<file path="config.mk">
export PLATFORM = ihp-sg13g2
export DESIGN_NAME = alu_seq
export DESIGN_NICKNAME = d
export VERILOG_FILES = /design/src/rtl/alu_seq.sv
export SDC_FILE = /design/constraint.sdc
export NUM_CORES = 1
export LEC_CHECK = 0
export ABC_AREA = 1
export BUFFER_PORTS_ARGS = -buffer_cell sg13g2_buf_2
export CORE_ASPECT_RATIO = 1.25
export CORE_MARGIN = 25
export CORE_UTILIZATION = 30
export DETAILED_ROUTE_END_ITERATION = 10
export GPL_TIMING_DRIVEN = 0
export PLACE_DENSITY = 0.52
export SYNTH_ARGS = -nofsm -noshare
export SYNTH_HDL_FRONTEND = slang
export SYNTH_SLANG_ARGS = --single-unit
</file>
<file path="constraint.sdc">
create_clock -name clk -period 1.5 [get_ports clk]
set_input_delay 0.075 -clock clk [delete_from_list [all_inputs] [get_ports clk]]
set_output_delay 0.075 -clock clk [all_outputs]
set_load 0.02 [all_outputs]
</file>
<file path="src/rtl/alu_seq.sv">
// -----------------------------------------------------------------------------
// alu_seq -- sequential ALU with valid/ready handshakes on both sides.
//
// Accepts one operation at a time and registers the result and an 8-bit flag
// vector. The result is held until the consumer takes it. MUL is a shift-add
// engine that handles one multiplier bit per cycle. Every other operation
// completes in one cycle.
//
// Parameters:
//   WIDTH      datapath width (even, power of two, >= 4)
//
// Ports:
//   clk        clock; all state changes on the rising edge
//   rst_n      synchronous active-low reset
//   in_valid   operation request
//   in_ready   request can be accepted (high only in IDLE)
//   op         4-bit operation code
//   a, b       operands, captured at acceptance
//   out_valid  z/flags hold a completed result
//   out_ready  consumer takes the result
//   z          result
//   flags      {EQ, LT, ROT_ERR, MUL_ERR, N, Z, C, V}
//
// Optional feature (macro ALU_SEQ_CARRY_CHAIN_EN):
//   Adds a stored-carry register and the ADC (1100) and SBB (1101) ops. When
//   the macro is undefined, those codes are illegal.
// -----------------------------------------------------------------------------
module alu_seq #(
   parameter int WIDTH = 8
) (
   input  logic             clk,
   input  logic             rst_n,
   input  logic             in_valid,
   output logic             in_ready,
   input  logic [3:0]       op,
   input  logic [WIDTH-1:0] a,
   input  logic [WIDTH-1:0] b,
   output logic             out_valid,
   input  logic             out_ready,
   output logic [WIDTH-1:0] z,
   output logic [7:0]       flags
);

   localparam int HALF  = WIDTH / 2;
   localparam int SH_W  = $clog2(WIDTH);
   localparam int CNT_W = $clog2(WIDTH);

   localparam logic [3:0] OP_ADD  = 4'b0000;
   localparam logic [3:0] OP_SUB  = 4'b0001;
   localparam logic [3:0] OP_ROTL = 4'b0010;
   localparam logic [3:0] OP_ROTR = 4'b0011;
   localparam logic [3:0] OP_MUL  = 4'b0100;
   localparam logic [3:0] OP_AND  = 4'b0101;
   localparam logic [3:0] OP_OR   = 4'b0110;
   localparam logic [3:0] OP_XOR  = 4'b0111;
   localparam logic [3:0] OP_NOT  = 4'b1000;
`ifdef ALU_SEQ_CARRY_CHAIN_EN
   localparam logic [3:0] OP_ADC  = 4'b1100;
   localparam logic [3:0] OP_SBB  = 4'b1101;
`endif

   typedef enum logic [1:0] {S_IDLE, S_MUL, S_DONE} state_t;

   state_t             state_q, state_d;
   logic [WIDTH-1:0]   a_q, a_d, b_q, b_d, acc_q, acc_d, z_q, z_d;
   logic [CNT_W-1:0]   cnt_q, cnt_d;
   logic [7:0]         flags_q, flags_d;
`ifdef ALU_SEQ_CARRY_CHAIN_EN
   logic               carry_q, carry_d;
`endif

   // Single-cycle datapath, evaluated on the live inputs. Its result is only
   // used in IDLE, where it is registered at acceptance.
   logic [WIDTH:0]     sum;
   logic [SH_W:0]      rot_sh;
   logic [2*WIDTH-1:0] rot_dbl;
   logic [WIDTH-1:0]   alu_z;
   logic               alu_c, alu_v, alu_legal, alu_rot_err, alu_mul_err;

   always_comb begin
      // NOTE: every output of a combinational block gets a default first, so no
      // path through the case statement leaves a value unassigned and infers a latch.
      sum         = '0;
      alu_z       = '0;
      alu_c       = 1'b0;
      alu_v       = 1'b0;
      alu_legal   = 1'b1;
      alu_rot_err = (b[WIDTH-1:SH_W] != '0);
      alu_mul_err = (a[WIDTH-1:HALF] != '0) || (b[WIDTH-1:HALF] != '0);
      rot_dbl     = {a, a};
      rot_sh      = '0;
      unique case (op)
         OP_ADD: begin
            sum   = {1'b0, a} + {1'b0, b};
            alu_z = sum[WIDTH-1:0];
            alu_c = sum[WIDTH];
            alu_v = (a[WIDTH-1] == b[WIDTH-1]) && (sum[WIDTH-1] != a[WIDTH-1]);
         end
         OP_SUB: begin
            // The extra top bit of the widened difference is the unsigned borrow.
            sum   = {1'b0, a} - {1'b0, b};
            alu_z = sum[WIDTH-1:0];
            alu_c = sum[WIDTH];
            alu_v = (a[WIDTH-1] != b[WIDTH-1]) && (sum[WIDTH-1] != a[WIDTH-1]);
         end
`ifdef ALU_SEQ_CARRY_CHAIN_EN
         OP_ADC: begin
            sum   = {1'b0, a} + {1'b0, b} + {{WIDTH{1'b0}}, carry_q};
            alu_z = sum[WIDTH-1:0];
            alu_c = sum[WIDTH];
            alu_v = (a[WIDTH-1] == b[WIDTH-1]) && (sum[WIDTH-1] != a[WIDTH-1]);
         end
         OP_SBB: begin
            sum   = {1'b0, a} - {1'b0, b} - {{WIDTH{1'b0}}, carry_q};
            alu_z = sum[WIDTH-1:0];
            alu_c = sum[WIDTH];
            alu_v = (a[WIDTH-1] != b[WIDTH-1]) && (sum[WIDTH-1] != a[WIDTH-1]);
         end
`endif
         OP_ROTL: begin
            // Shifting {a,a} right by WIDTH-amt leaves a rotated left by amt in
            // the low half; amt=0 shifts by WIDTH and returns a unchanged.
            rot_sh = (SH_W+1)'(WIDTH) - {1'b0, b[SH_W-1:0]};
            if (!alu_rot_err) alu_z = WIDTH'(rot_dbl >> rot_sh);
         end
         OP_ROTR: begin
            rot_sh = {1'b0, b[SH_W-1:0]};
            if (!alu_rot_err) alu_z = WIDTH'(rot_dbl >> rot_sh);
         end
         OP_MUL: ;  // legal products come from the shift-add engine
         OP_AND: alu_z = a & b;
         OP_OR:  alu_z = a | b;
         OP_XOR: alu_z = a ^ b;
         OP_NOT: alu_z = ~a;
         default: alu_legal = 1'b0;
      endcase
   end

   // FSM next-state and register updates.
   always_comb begin
      state_d = state_q;
      a_d     = a_q;
      b_d     = b_q;
      acc_d   = acc_q;
      cnt_d   = cnt_q;
      z_d     = z_q;
      flags_d = flags_q;
`ifdef ALU_SEQ_CARRY_CHAIN_EN
      carry_d = carry_q;
`endif
      unique case (state_q)
         S_IDLE: begin
            if (in_valid) begin
               if (op == OP_MUL && !alu_mul_err) begin
                  state_d = S_MUL;
                  a_d     = a;
                  b_d     = b;
                  acc_d   = '0;
                  cnt_d   = '0;
               end else begin
                  state_d = S_DONE;
                  if (alu_legal) begin
                     z_d     = alu_z;
                     flags_d = {a == b, a < b,
                                alu_rot_err && (op == OP_ROTL || op == OP_ROTR),
                                alu_mul_err && (op == OP_MUL),
                                alu_z[WIDTH-1], alu_z == '0, alu_c, alu_v};
                  end else begin
                     z_d     = '0;
                     flags_d = 8'h04;
                  end
`ifdef ALU_SEQ_CARRY_CHAIN_EN
                  if (op == OP_ADD || op == OP_SUB || op == OP_ADC || op == OP_SBB)
                     carry_d = alu_c;
`endif
               end
            end
         end
         S_MUL: begin
            if (b_q[cnt_q]) acc_d = acc_q + (a_q << cnt_q);
            cnt_d = cnt_q + 1'b1;
            if (cnt_q == CNT_W'(HALF - 1)) begin
               state_d = S_DONE;
               cnt_d   = '0;
               z_d     = acc_d;
               flags_d = {a_q == b_q, a_q < b_q, 2'b00,
                          acc_d[WIDTH-1], acc_d == '0, 2'b00};
            end
         end
         S_DONE: if (out_ready) state_d = S_IDLE;
         default: state_d = S_IDLE;
      endcase
   end

   always_ff @(posedge clk) begin
      // NOTE: state registers use non-blocking assignments so every flop samples
      // the pre-edge values, independent of statement order.
      if (!rst_n) begin
         state_q <= S_IDLE;
         a_q     <= '0;
         b_q     <= '0;
         acc_q   <= '0;
         cnt_q   <= '0;
         z_q     <= '0;
         flags_q <= '0;
`ifdef ALU_SEQ_CARRY_CHAIN_EN
         carry_q <= 1'b0;
`endif
      end else begin
         state_q <= state_d;
         a_q     <= a_d;
         b_q     <= b_d;
         acc_q   <= acc_d;
         cnt_q   <= cnt_d;
         z_q     <= z_d;
         flags_q <= flags_d;
`ifdef ALU_SEQ_CARRY_CHAIN_EN
         carry_q <= carry_d;
`endif
      end
   end

   assign in_ready  = (state_q == S_IDLE);
   assign out_valid = (state_q == S_DONE);
   assign z         = z_q;
   assign flags     = flags_q;

endmodule
</file>
# Word level (Yosys, flattened, before mapping)
# Index checks and enable logic that the tools add are counted.
totals:
  out_inout_bits: 18
  latch_bits: 0
  memories: 0
  ram_bits: 0
  rom_bits: 0
  word_cells: 97
  reg_bits: 45
  in_bits: 24
classes:
  eq_ne: 22
  div: 0
  muxes: 32
  add_sub_neg: 5
  reduce_logical: 21
  multipliers: 0
  shift: 3
  bitwise: 4
  magnitude_cmp: 3
ops:
  columns: ["cell", "n"]
  rows:
  - ["2-to-1 mux 8 bit", 14]
  - ["case mux 8 bit (8 select lines)", 1]
  - ["case mux 8 bit (2 select lines)", 3]
  - ["equality test 4 x 3 -> 1 bit (second input constant)", 4]
  - ["equality test 8 bit", 2]
  - ["logical NOT 8 bit", 2]
  - ["< comparator 8 bit", 2]
  - [">> shifter 16 x 3 -> 8 bit", 1]
  - [">> shifter 16 x 4 -> 8 bit", 1]
  - ["adder 8 x 8 -> 9 bit", 1]
  - ["2-to-1 mux 3 bit", 3]
  - ["AND reduction 3 bit", 3]
  - ["OR reduction 9 bit", 1]
  - ["subtractor 8 x 8 -> 9 bit", 1]
  - ["adder 8 bit", 1]
  - ["AND 8 bit", 1]
  - ["equality test 4 x 2 -> 1 bit (second input constant)", 2]
  - ["2-to-1 mux 2 bit", 4]
  - ["inverter 8 bit", 1]
  - ["OR 8 bit", 1]
  - ["nonzero test 4 bit", 2]
  - ["<< shifter 8 x 3 -> 8 bit", 1]
  - ["XOR 8 bit", 1]
  - ["!= test 2 bit (second input constant)", 3]
  - ["24 further kinds", 34]

# Longest topological paths before layout
# Gate-level depths: netlist (run 1).
logic_depth:
  word_depth: 9
  mapped_depth: 20
  depth_no_buf: 20

# Worst setup path before layout (run 1)
# Ideal clock, no wire load.
synth_path:
  path_kind: "flip-flop to flip-flop"
  startpoint: "reg cnt_q[0]"
  endpoint: "reg flags_q[3], in the netlist flags[3]"
  setup_slack_ns: -0.112
  synth_period_minus_slack_ns: 1.612
  setup_time_ns: 0.123
  n_path_buf: 1
  arrival_ns: 1.489
  path_stages_with_launch: 19
  cell_sequence: "dfrbpq_1 -> buf_8 -> nand2_1 -> o21ai_1 -> a21oi_2 -> nand3_1 -> nor2b_1 -> nand2_2 -> nand2_2 -> nand2_2 -> nand2_2 -> nand2_2 -> nand2_2 -> nand2_2 -> nand3_1 -> nand3_1 -> nand2_1 -> nand3_1 -> a21oi_1"
synth_between:
  elab_chain_cells: 6
  elab_cells_between_ends: 11
synth_lines:
  columns: ["item", "line", "rtl"]
  rows:
  - ["start: declaration", "66", "logic [CNT_W-1:0] cnt_q, cnt_d;"]
  - ["start signal: assignment", "214", "cnt_q <= cnt_d;"]
  - ["<< shifter 8 x 3 -> 8 bit / binary-select mux 1 bit (select 3 bit) (equally long branches)", "180", "if (b_q[cnt_q]) acc_d = acc_q + (a_q << cnt_q);"]
  - ["adder 8 bit / 2-to-1 mux 1 bit (equally long branches)", "180", null]
  - ["2-to-1 mux 8 bit", "180", null]
  - ["2-to-1 mux 8 bit", "151", "unique case (state_q)"]
  - ["2-to-1 mux 8 bit", "182", "if (cnt_q == CNT_W'(HALF - 1)) begin"]
  - ["case mux 8 bit (2 select lines)", "151", null]
  - ["end signal: assignment", "216", "flags_q <= flags_d;"]
  - ["end: declaration", "67", "logic [7:0] flags_q, flags_d;"]
# Several ways; a longest one is shown, not always the timed one. The select of a mux whose other input is x is not followed.
# A chain may end at the register's enable or synchronous reset.

# Worst setup path after layout (run 1)
layout_path:
  startpoint: "reg cnt_q[1]"
  endpoint: "reg flags_q[3], in the netlist flags[3]"
# Same word-level chain as after synthesis.

==> results of run 1 <==
==> layout make-up <==
cell class | instances | share of cell area [%]
buffer | 27 | 5.109
clock buffer | 9 | 2.150
clock inverter | 4 | 0.2205
inverter | 78 | 4.999
multi-input combinational | 513 | 48.45
sequential | 44 | 21.89
tie | 44 | 3.235
timing repair buffer | 124 | 13.95
==> Yosys cell counts (all sizes together), types with 2 or more instances <==
master    n  area share, %
nand2   144             14
a21oi    83             10
inv      78            6.0
o21ai    73            8.7
nor2     71            6.8
dfrbpq   44             28
nand3    39            4.7
buf      27            5.3
nor3     19            2.5
nand2b   16            1.9
nand4    12            1.7
xnor2    12            2.3
a22oi    10            1.4
nor2b     6           0.72
nor4      6           0.86
and2      5           0.60
xor2      5           0.96
a221oi    3           0.57
nand3b    3           0.50
a21o      2           0.33
mux2      2           0.48
==> worst max path at each step <==
stage	startpoint	end	slack, ns	cells past startpoint
6_report	cnt_q[1]	flags[3]	-0.35	20
5_1_grt	cnt_q[0]	flags[2]	-0.49	20
4_1_cts	cnt_q[0]	flags[2]	-0.29	17
3_5_place_dp	cnt_q[0]	flags[2]	-0.76	16
3_3_place_gp	b[1]	flags[2]	-0.35	14
2_1_floorplan	cnt_q[0]	flags[2]	-0.05	14
==> routing by layer <==
| layer | wire length [um] | part of all wire (%) | GRT usage (%) |
|---|---|---|---|
| Metal4 | 1144 | 5.4 | 0.2341 |
| Metal2 | 11330 | 53 | 16.78 |
| Metal5 | 3 | 0.014 | 0 |
| Metal3 | 8739 | 41 | 9.436 |
==> kinds of logic (layout without fill, tap and decap cells) <==
family,count (synthesis),in the layout,share of synthesized area (%)
and+or+nand+nor,323,323,35.00
muxes,2,2,0.4778
DFF,44,44,28.38
AOI/OAI and AO/OA,171,171,21.47
buffers and inverters,105,242,11.32
other,1,44,0.09556
xor gates and xnor gates,17,17,3.249
==> sequential cells by signal, summed over array words and instances, names as in the netlist <==
name     flops
a_q          8
cnt_q        3
state_q      2
flags        8
acc_q        8
z            7
b_q          8
==> where the power goes <==
group	switching, mW	internal [mW]
clock	0.326	0.449
combinational	0.365	0.244
sequential	0.0142	1.64
total	0.705	2.33
==> what timing repair did <==
| action | 4_1_cts | 5_1_grt |
|---|---|---|
| pin swaps | 38 | 35 |
| setup buffers | 42 | 26 |
| gates cloned | 0 | 0 |
| resized for setup | 76 | 50 |
| hold endpoints to repair | 0 | 0 |
| endpoints found under the setup margin | 35 | 32 |
==> worst min-delay path: cells and delay by family <==
kind / cells / cell delay (ns)
AO/OA/AOI/OAI: 1 / 0.06
buffers and inverters: 2 / 0.11
==> reports/metrics.cfg, run 1 <==
[cells_and_area]
fillCellCount=1672
final_cell_area_um2=9872
diodes=0
seq_area_um2=2161
final_common_cell=nand2_1
multi_input_area_um2=4783
post_layout_nonfiller_instances=843
drive_above_1_share_pct=21.47
synthToLayoutAreaGrowth_pct=29.98
utilization_pct=40.10
final_nets=865
mostFrequentLayoutCells=nand2_1 (122), o21ai_1 (73), inv_1 (68)

[clock_tree]
cts_num_sinks=44
cts.clk_slew.worst_paths_ns=0.03
hold_buffers=0
clk_root_buffer_cell=buf_8
cts_tree=built
cts_max_level=3
clkLatencyLatePin_ns=0.18
cts_buffer_depth=2
cts_buffers=9

[critical_path]
max_stage_delay_ns=0.20
reg2reg_from=cnt_q[1]
r2r-end=flags[3]
crit_path_max_fanout=5
r2r_setup_slack_ns=-0.35
cp_data_required_time_ns=1.55
worst-path-buf-inv=4
cp.arrival_ns=1.90
start_kind=flop
worstPathCellList=inv_4 > buf_4 > buf_8 > nand3_1 > buf_1 > nor2_2 > a21oi_2 > o21ai_1 > nand2_2 > nand2_2 > nand2_2 > nand2_2 > nand2_2 > nand2_2 > nand2_2 > nand3_1 > nand3_1 > nand2_1 > nand3_1 > a21oi_1
cp_common_cell=nand2_2
end_kind=flop
path_class=reg2reg
crit_slowest_cell=dfrbpq_2
cp_top_family=simple AND/OR/NAND/NOR gates
worst_r2r_path_depth=20

[global_routing]
grt_first_pass_wirelength_um=31690
antenna_found_initial=0
grt_pass1_vias=4782
grt-ovfl-total=0
track_usage_pct=6.409
grt_max_degree=9

[sta]
fin_crit_sh_pct=123.1
hold_ws_ns=0.1105
drv_fanout=0
rsz0062_at_grt=yes
worstMarginPinSlew_ns=0.5469
slew_viol_final=0
min_period_ns=1.847
setup_tns_ns=-2.039
setup_viol=11
finClkSkew_ns=0.004429
relSlewSlack_pct=78.19
max_freq_mhz=541.4
fin_ws_ns=-0.3472
hold_violations=0

[power]
power_leakage_nw=961.0
powerDensity_nw_per_um2=307.3
finalPower_mw=3.034
ir_drop_mv=4.337

[floorplanning]
initial_core_util_pct=30.85
core_um2=24620
dieArea_um2=43830
ios=42
fp.dieW_um=192.3
die_h_um=227.9
nWellTaps=0
row_count=46

[run]
cap_violations=0

[placement]
place_ws_ns=-0.7596
hpwl_um=16870
place_congestion=0.5049
dp_cells=768
place.port_buffers=39
place_area_um2=8433

[route]
drt-initial-drc-count=270
postRouteAntennaNets=0
vias=5054
via_per_inst=5.995
wire_per_inst_um=25.17
drc=0
wirelength_um=21220
first_pass_iters=5

[outcome]
violations=negative setup slack
status=finished with violations

[synth]
synth-seq-area-share_pct=28.38
synth_area_um2=7595
synth_ff_type=dfrbpq_1
synthCells=663
yosysWarnings=1
ys_seq_elements=44
syn_avg_cell_area_um2=11.46
synth_cell_types=33

[hold_path]
min_path_type=in2reg
hold_path_end=a_q[1]
min_path_cells=3
hp-start=a[1]

Note: power is estimated with default switching activity, not from simulation.
==> run 2, diff against run 1 <==
--- a/config.mk
+++ b/config.mk
@@ -9,10 +9,10 @@
 export BUFFER_PORTS_ARGS = -buffer_cell sg13g2_buf_2
 export CORE_ASPECT_RATIO = 1.25
 export CORE_MARGIN = 25
-export CORE_UTILIZATION = 30
+export CORE_UTILIZATION = 50
 export DETAILED_ROUTE_END_ITERATION = 10
 export GPL_TIMING_DRIVEN = 0
-export PLACE_DENSITY = 0.52
+export PLACE_DENSITY = 0.77
 export SYNTH_ARGS = -nofsm -noshare
 export SYNTH_HDL_FRONTEND = slang
 export SYNTH_SLANG_ARGS = --single-unit
==> reports/metrics.cfg, run 2 (synthesis results as in run 1) <==
[hold_path]
min_path_type=in2reg

[power]
finalPower_mw=2.750  ; -9.4%
powerDensity_nw_per_um2=282.0  ; -8.2%
ir_drop_mv=4.260  ; -1.8%
power_leakage_nw=372.1  ; -61%

[floorplanning]
fp.dieW_um=160.2  ; -17%
nWellTaps=0  ; unchanged
core_um2=14890  ; -40%
ios=42  ; unchanged
die_h_um=187.8  ; -18%
initial_core_util_pct=51.00  ; +20 points
row_count=36  ; -22%
dieArea_um2=30090  ; -31%

[sta]
hold_violations=0  ; unchanged
min_period_ns=1.964  ; +0.1170 ns
slew_viol_final=0  ; unchanged
relSlewSlack_pct=79.23  ; +1.0 points
fin_ws_ns=-0.4642  ; -0.1170 ns
setup_viol=14  ; +3
fin_crit_sh_pct=130.9  ; +7.8 points
rsz0062_at_grt=yes
drv_fanout=0  ; unchanged
max_freq_mhz=509.1  ; -6.0%
finClkSkew_ns=0.003012  ; -0.001417 ns
worstMarginPinSlew_ns=0.5209  ; -0.02597 ns

[critical_path]
path_class=reg2reg
end_kind=flop
cp_data_required_time_ns=1.61  ; +0.06 ns
start_kind=flop
crit_path_max_fanout=4  ; -1
cp.arrival_ns=2.07  ; +0.17 ns

[cells_and_area]
fillCellCount=832  ; -50%
mostFrequentLayoutCells=nand2_1 (120), o21ai_1 (73), inv_1 (69)
synthToLayoutAreaGrowth_pct=28.38
post_layout_nonfiller_instances=847  ; +0.47%
final_nets=869  ; +0.46%
diodes=0  ; unchanged
final_common_cell=nand2_1
drive_above_1_share_pct=22.55  ; +1.1 points
utilization_pct=65.47  ; +25 points
final_cell_area_um2=9751  ; -1.2%

[route]
drt-initial-drc-count=438  ; +62%
wirelength_um=20400  ; -3.9%
vias=5318  ; +5.2%
drc=0  ; unchanged
wire_per_inst_um=24.08  ; -4.3%
first_pass_iters=5  ; unchanged
postRouteAntennaNets=0  ; unchanged
via_per_inst=6.279  ; +4.7%

[clock_tree]
clkLatencyLatePin_ns=0.23  ; +0.05 ns
clk_root_buffer_cell=buf_4
cts_buffer_depth=2  ; unchanged
cts_tree=built
cts_buffers=9  ; unchanged
cts_num_sinks=44  ; unchanged
cts_max_level=3  ; unchanged
cts.clk_slew.worst_paths_ns=0.05  ; +0.02 ns

[placement]
place_area_um2=8433  ; unchanged
place_ws_ns=-0.7052  ; +0.05440 ns
hpwl_um=15260  ; -9.5%
dp_cells=768  ; unchanged
place.port_buffers=39  ; unchanged
place_congestion=0.5089  ; +0.79%

[run]
cap_violations=0  ; unchanged

[outcome]
violations=negative setup slack
status=finished with violations

[global_routing]
grt_max_degree=9  ; unchanged
antenna_found_initial=0  ; unchanged
grt-ovfl-total=0  ; unchanged
grt_pass1_vias=4822  ; +0.84%
grt_first_pass_wirelength_um=30730  ; -3.0%
track_usage_pct=8.711  ; +2.3 points

-- run 2: layer usage --
metal,part of all wire (%),track usage (%),up-vias,wire length [um]
Metal3,36,11.21,326,7421
Metal2,54,24.65,2423,10940
Metal1,-,-,2567,-
Metal5,0.0098,0,-,2
Metal4,9.9,0.5922,2,2027
-- run 2: critical path, stage by stage, from the launching register on --
cell and delay [ns]:
dfrbpq_2 0.21, buf_8 0.09, inv_8 0.02, nand2_2 0.04, nand2_2 0.05, nand3_1 0.17, nor2_2 0.13, a21oi_2 0.06
o21ai_1 0.18, buf_1 0.12, xnor2_1 0.12, a21oi_2 0.10, nor3_2 0.11, nand2b_1 0.08, nor2_2 0.06, nor2b_2 0.10
nand3_1 0.10, a21oi_1 0.09
-- run 2: area by class of cell --
class / count / area, um^2 / share of cell area, %
Inverter: 78 / 480.8 / 4.931
Buffer: 27 / 446.3 / 4.578
Clock buffer: 9 / 130.6 / 1.340
Sequential cell: 44 / 2161 / 22.16
Tie cell: 44 / 319.3 / 3.275
Multi-Input combinational cell: 513 / 4823 / 49.46
Timing Repair Buffer: 128 / 1368 / 14.03
Clock inverter: 4 / 21.77 / 0.2233
-- run 2: timing repair --
item                                    CTS  global route
resized for setup                        56            67
hold buffers                              0             0
endpoints found under the setup margin   32            34
pin swaps                                29            47
setup buffers                            42            33
-- run 2: worst paths after layout --
check | start | endpoint | slack [ns] | cells after the start
max | cnt_q[0] | flags[2] | -0.46 | 17
min | out_ready | state_q[1] | 0.06 | 3
max reg2reg | cnt_q[0] | flags[2] | -0.46 | 17
min reg2reg | flags[4] | flags[4] | 0.31 | 2
-- run 2: power breakdown --
part	switching, mW	total, mW	internal (mW)
sequential	0.0153	1.64	1.63
combinational	0.361	0.600	0.239
clock	0.277	0.506	0.229
total	0.653	2.75	2.10
-- run 2: per-stage QoR --
stage / setup TNS, ns / hold WS [ns]
after detailed placement: -11.81 / 0.2974
final: -2.902 / 0.06457
after floorplan: -0.1343 / 0.1864
after CTS: -2.028 / 0.04979
after global routing: -4.692 / 0.05119
after global placement: -5.631 / 0.2897
==> run 3, diff against run 2 <==
--- a/config.mk
+++ b/config.mk
@@ -9,10 +9,10 @@
 export BUFFER_PORTS_ARGS = -buffer_cell sg13g2_buf_2
 export CORE_ASPECT_RATIO = 1.25
 export CORE_MARGIN = 25
-export CORE_UTILIZATION = 50
+export CORE_UTILIZATION = 32
 export DETAILED_ROUTE_END_ITERATION = 10
 export GPL_TIMING_DRIVEN = 0
-export PLACE_DENSITY = 0.77
+export PLACE_DENSITY = 0.55
 export SYNTH_ARGS = -nofsm -noshare
 export SYNTH_HDL_FRONTEND = slang
 export SYNTH_SLANG_ARGS = --single-unit
==> reports/metrics.cfg, run 3 (synthesis results as in run 1) <==
[critical_path]
cp_top_family=simple AND/OR/NAND/NOR gates
reg2reg_from=cnt_q[0]
crit_slowest_cell=dfrbpq_2
worst-path-buf-inv=6  ; +3
path_class=reg2reg
worstSetupPathDepth=17  ; unchanged
cp.arrival_ns=1.91  ; -0.16 ns
max_stage_delay_ns=0.21  ; about the same
start_kind=flop
crit_path_max_fanout=8  ; +4
cp_data_required_time_ns=1.56  ; -0.05 ns
worst_r2r_path_depth=17  ; unchanged
r2r-end=flags[2]
r2r_setup_slack_ns=-0.35  ; +0.11 ns
end_kind=flop
worstPathCellList=buf_8 > buf_16 > buf_4 > buf_8 > nand3_1 > nand4_1 > buf_2 > nand2_2 > buf_1 > a22oi_1 > nand2_2 > nor3_2 > nand2b_1 > nor2_2 > nor2b_2 > nand3_1 > a21oi_1

[power]
power_leakage_nw=892.6  ; +140%
ir_drop_mv=8.320  ; +95%
powerDensity_nw_per_um2=312.9  ; +11%

[clock_tree]
cts_tree=built
clkLatencyLatePin_ns=0.18  ; -0.05 ns
cts_max_level=3  ; unchanged
hold_buffers=0  ; unchanged
cts_buffers=9  ; unchanged
cts_num_sinks=44  ; unchanged
cts.clk_slew.worst_paths_ns=0.03  ; -0.02 ns
clk_root_buffer_cell=buf_8
cts_buffer_depth=2  ; unchanged

[run]
cap_violations=0  ; unchanged

[placement]
place_congestion=0.4924  ; -3.2%
place_ws_ns=-0.6732  ; +0.03194 ns
hpwl_um=16600  ; +8.8%
place.port_buffers=39  ; unchanged

[global_routing]
grt_max_degree=9  ; unchanged
track_usage_pct=6.581  ; -2.1 points
antenna_found_initial=0  ; unchanged
grt-ovfl-total=0  ; unchanged
grt_first_pass_wirelength_um=31370  ; +2.1%
grt_pass1_vias=4720  ; -2.1%

[route]
drt-initial-drc-count=266  ; -39%
first_pass_iters=5  ; unchanged
via_per_inst=5.977  ; -4.8%
wire_per_inst_um=25.36  ; +5.3%
wirelength_um=21050  ; +3.2%
postRouteAntennaNets=0  ; unchanged
drc=0  ; unchanged
vias=4961  ; -6.7%

[cells_and_area]
final_nets=852  ; -2.0%
fillCellCount=1559  ; +87%
utilization_pct=41.51  ; -24 points
mostFrequentLayoutCells=nand2_1 (118), o21ai_1 (73), inv_1 (69)
synthToLayoutAreaGrowth_pct=27.62
final_common_cell=nand2_1
diodes=0  ; unchanged
drive_above_1_share_pct=22.17  ; -0.38 points

[hold_path]
min_path_type=in2reg
hp-start=out_ready
hold_path_end=state_q[1]
min_path_cells=3  ; unchanged

[sta]
rsz0062_at_grt=yes
slew_viol_final=0  ; unchanged
fin_crit_sh_pct=123.5  ; -7.4 points
relSlewSlack_pct=84.10  ; +4.9 points
hold_violations=0  ; unchanged
min_period_ns=1.853  ; -0.1112 ns
setup_viol=9  ; -5
worstMarginPinSlew_ns=0.3988  ; -0.1221 ns
drv_fanout=0  ; unchanged
finClkSkew_ns=0.003853  ; +0.0008408 ns
fin_ws_ns=-0.3530  ; +0.1112 ns
hold_ws_ns=0.1225  ; +0.05792 ns
setup_tns_ns=-1.594  ; +1.308 ns
max_freq_mhz=539.7  ; +6.0%

[floorplanning]
core_um2=23350  ; +57%
nWellTaps=0  ; unchanged
ios=42  ; unchanged
dieArea_um2=41740  ; +39%
initial_core_util_pct=32.53  ; -18 points
die_h_um=222.2  ; +18%
fp.dieW_um=187.8  ; +17%
row_count=45  ; +25%

[outcome]
violations=negative setup slack
status=finished with violations

run 3: area by class of cell:
type                       instances  area [um^2]  share of cell area, %
timing repair buffer             112         1299                  13.40
clock buffer                       9        212.3                  2.190
clock inverter                     4        21.77                 0.2246
buffer                            26        426.4                  4.399
tie                               44        319.3                  3.295
multi-input combinational        513         4768                  49.20
sequential                        44         2161                  22.30
inverter                          78        484.4                  4.998
run 3: worst max-delay path by stage:
stage | startpoint | endpoint
after floorplan | cnt_q[0] | flags[2]
after global placement | state_q[0] | flags[1]
after detailed placement | cnt_q[0] | flags[2]
after CTS | cnt_q[0] | flags[2]
after global routing | cnt_q[0] | flags[2]
final | cnt_q[0] | flags[2]
run 3: per-stage QoR:
step           area [um^2]  cells  power, mW
2_1_floorplan         7913    706      1.996
4_1_cts               9197    812      2.999
3_3_place_gp          8266    745      2.155
6_report              9693    830      3.033
5_1_grt               9693    830      3.159
3_5_place_dp          8433    768      2.173
run 3: what timing repair did:
| item | CTS | global route |
|---|---|---|
| pin swaps | 31 | 34 |
| setup endpoints to repair | 34 | 33 |
| setup buffers | 32 | 20 |
| resized for setup | 57 | 60 |
run 3: layer usage:
metal   GRT usage, %  wire length, um
Metal2         17.48            11150
Metal3         9.365             8326
Metal4        0.5607             1572
Metal5             0                2
run 3: power by group:
part,switching (mW),internal [mW]
combinational,0.362,0.245
clock,0.326,0.449
sequential,0.0147,1.64
total,0.703,2.33
run 3: tightest hold or removal path, cell delays in order:
cell and delay (ns):
buf_2 0.05, nand2b_1 0.07, a21oi_1 0.07
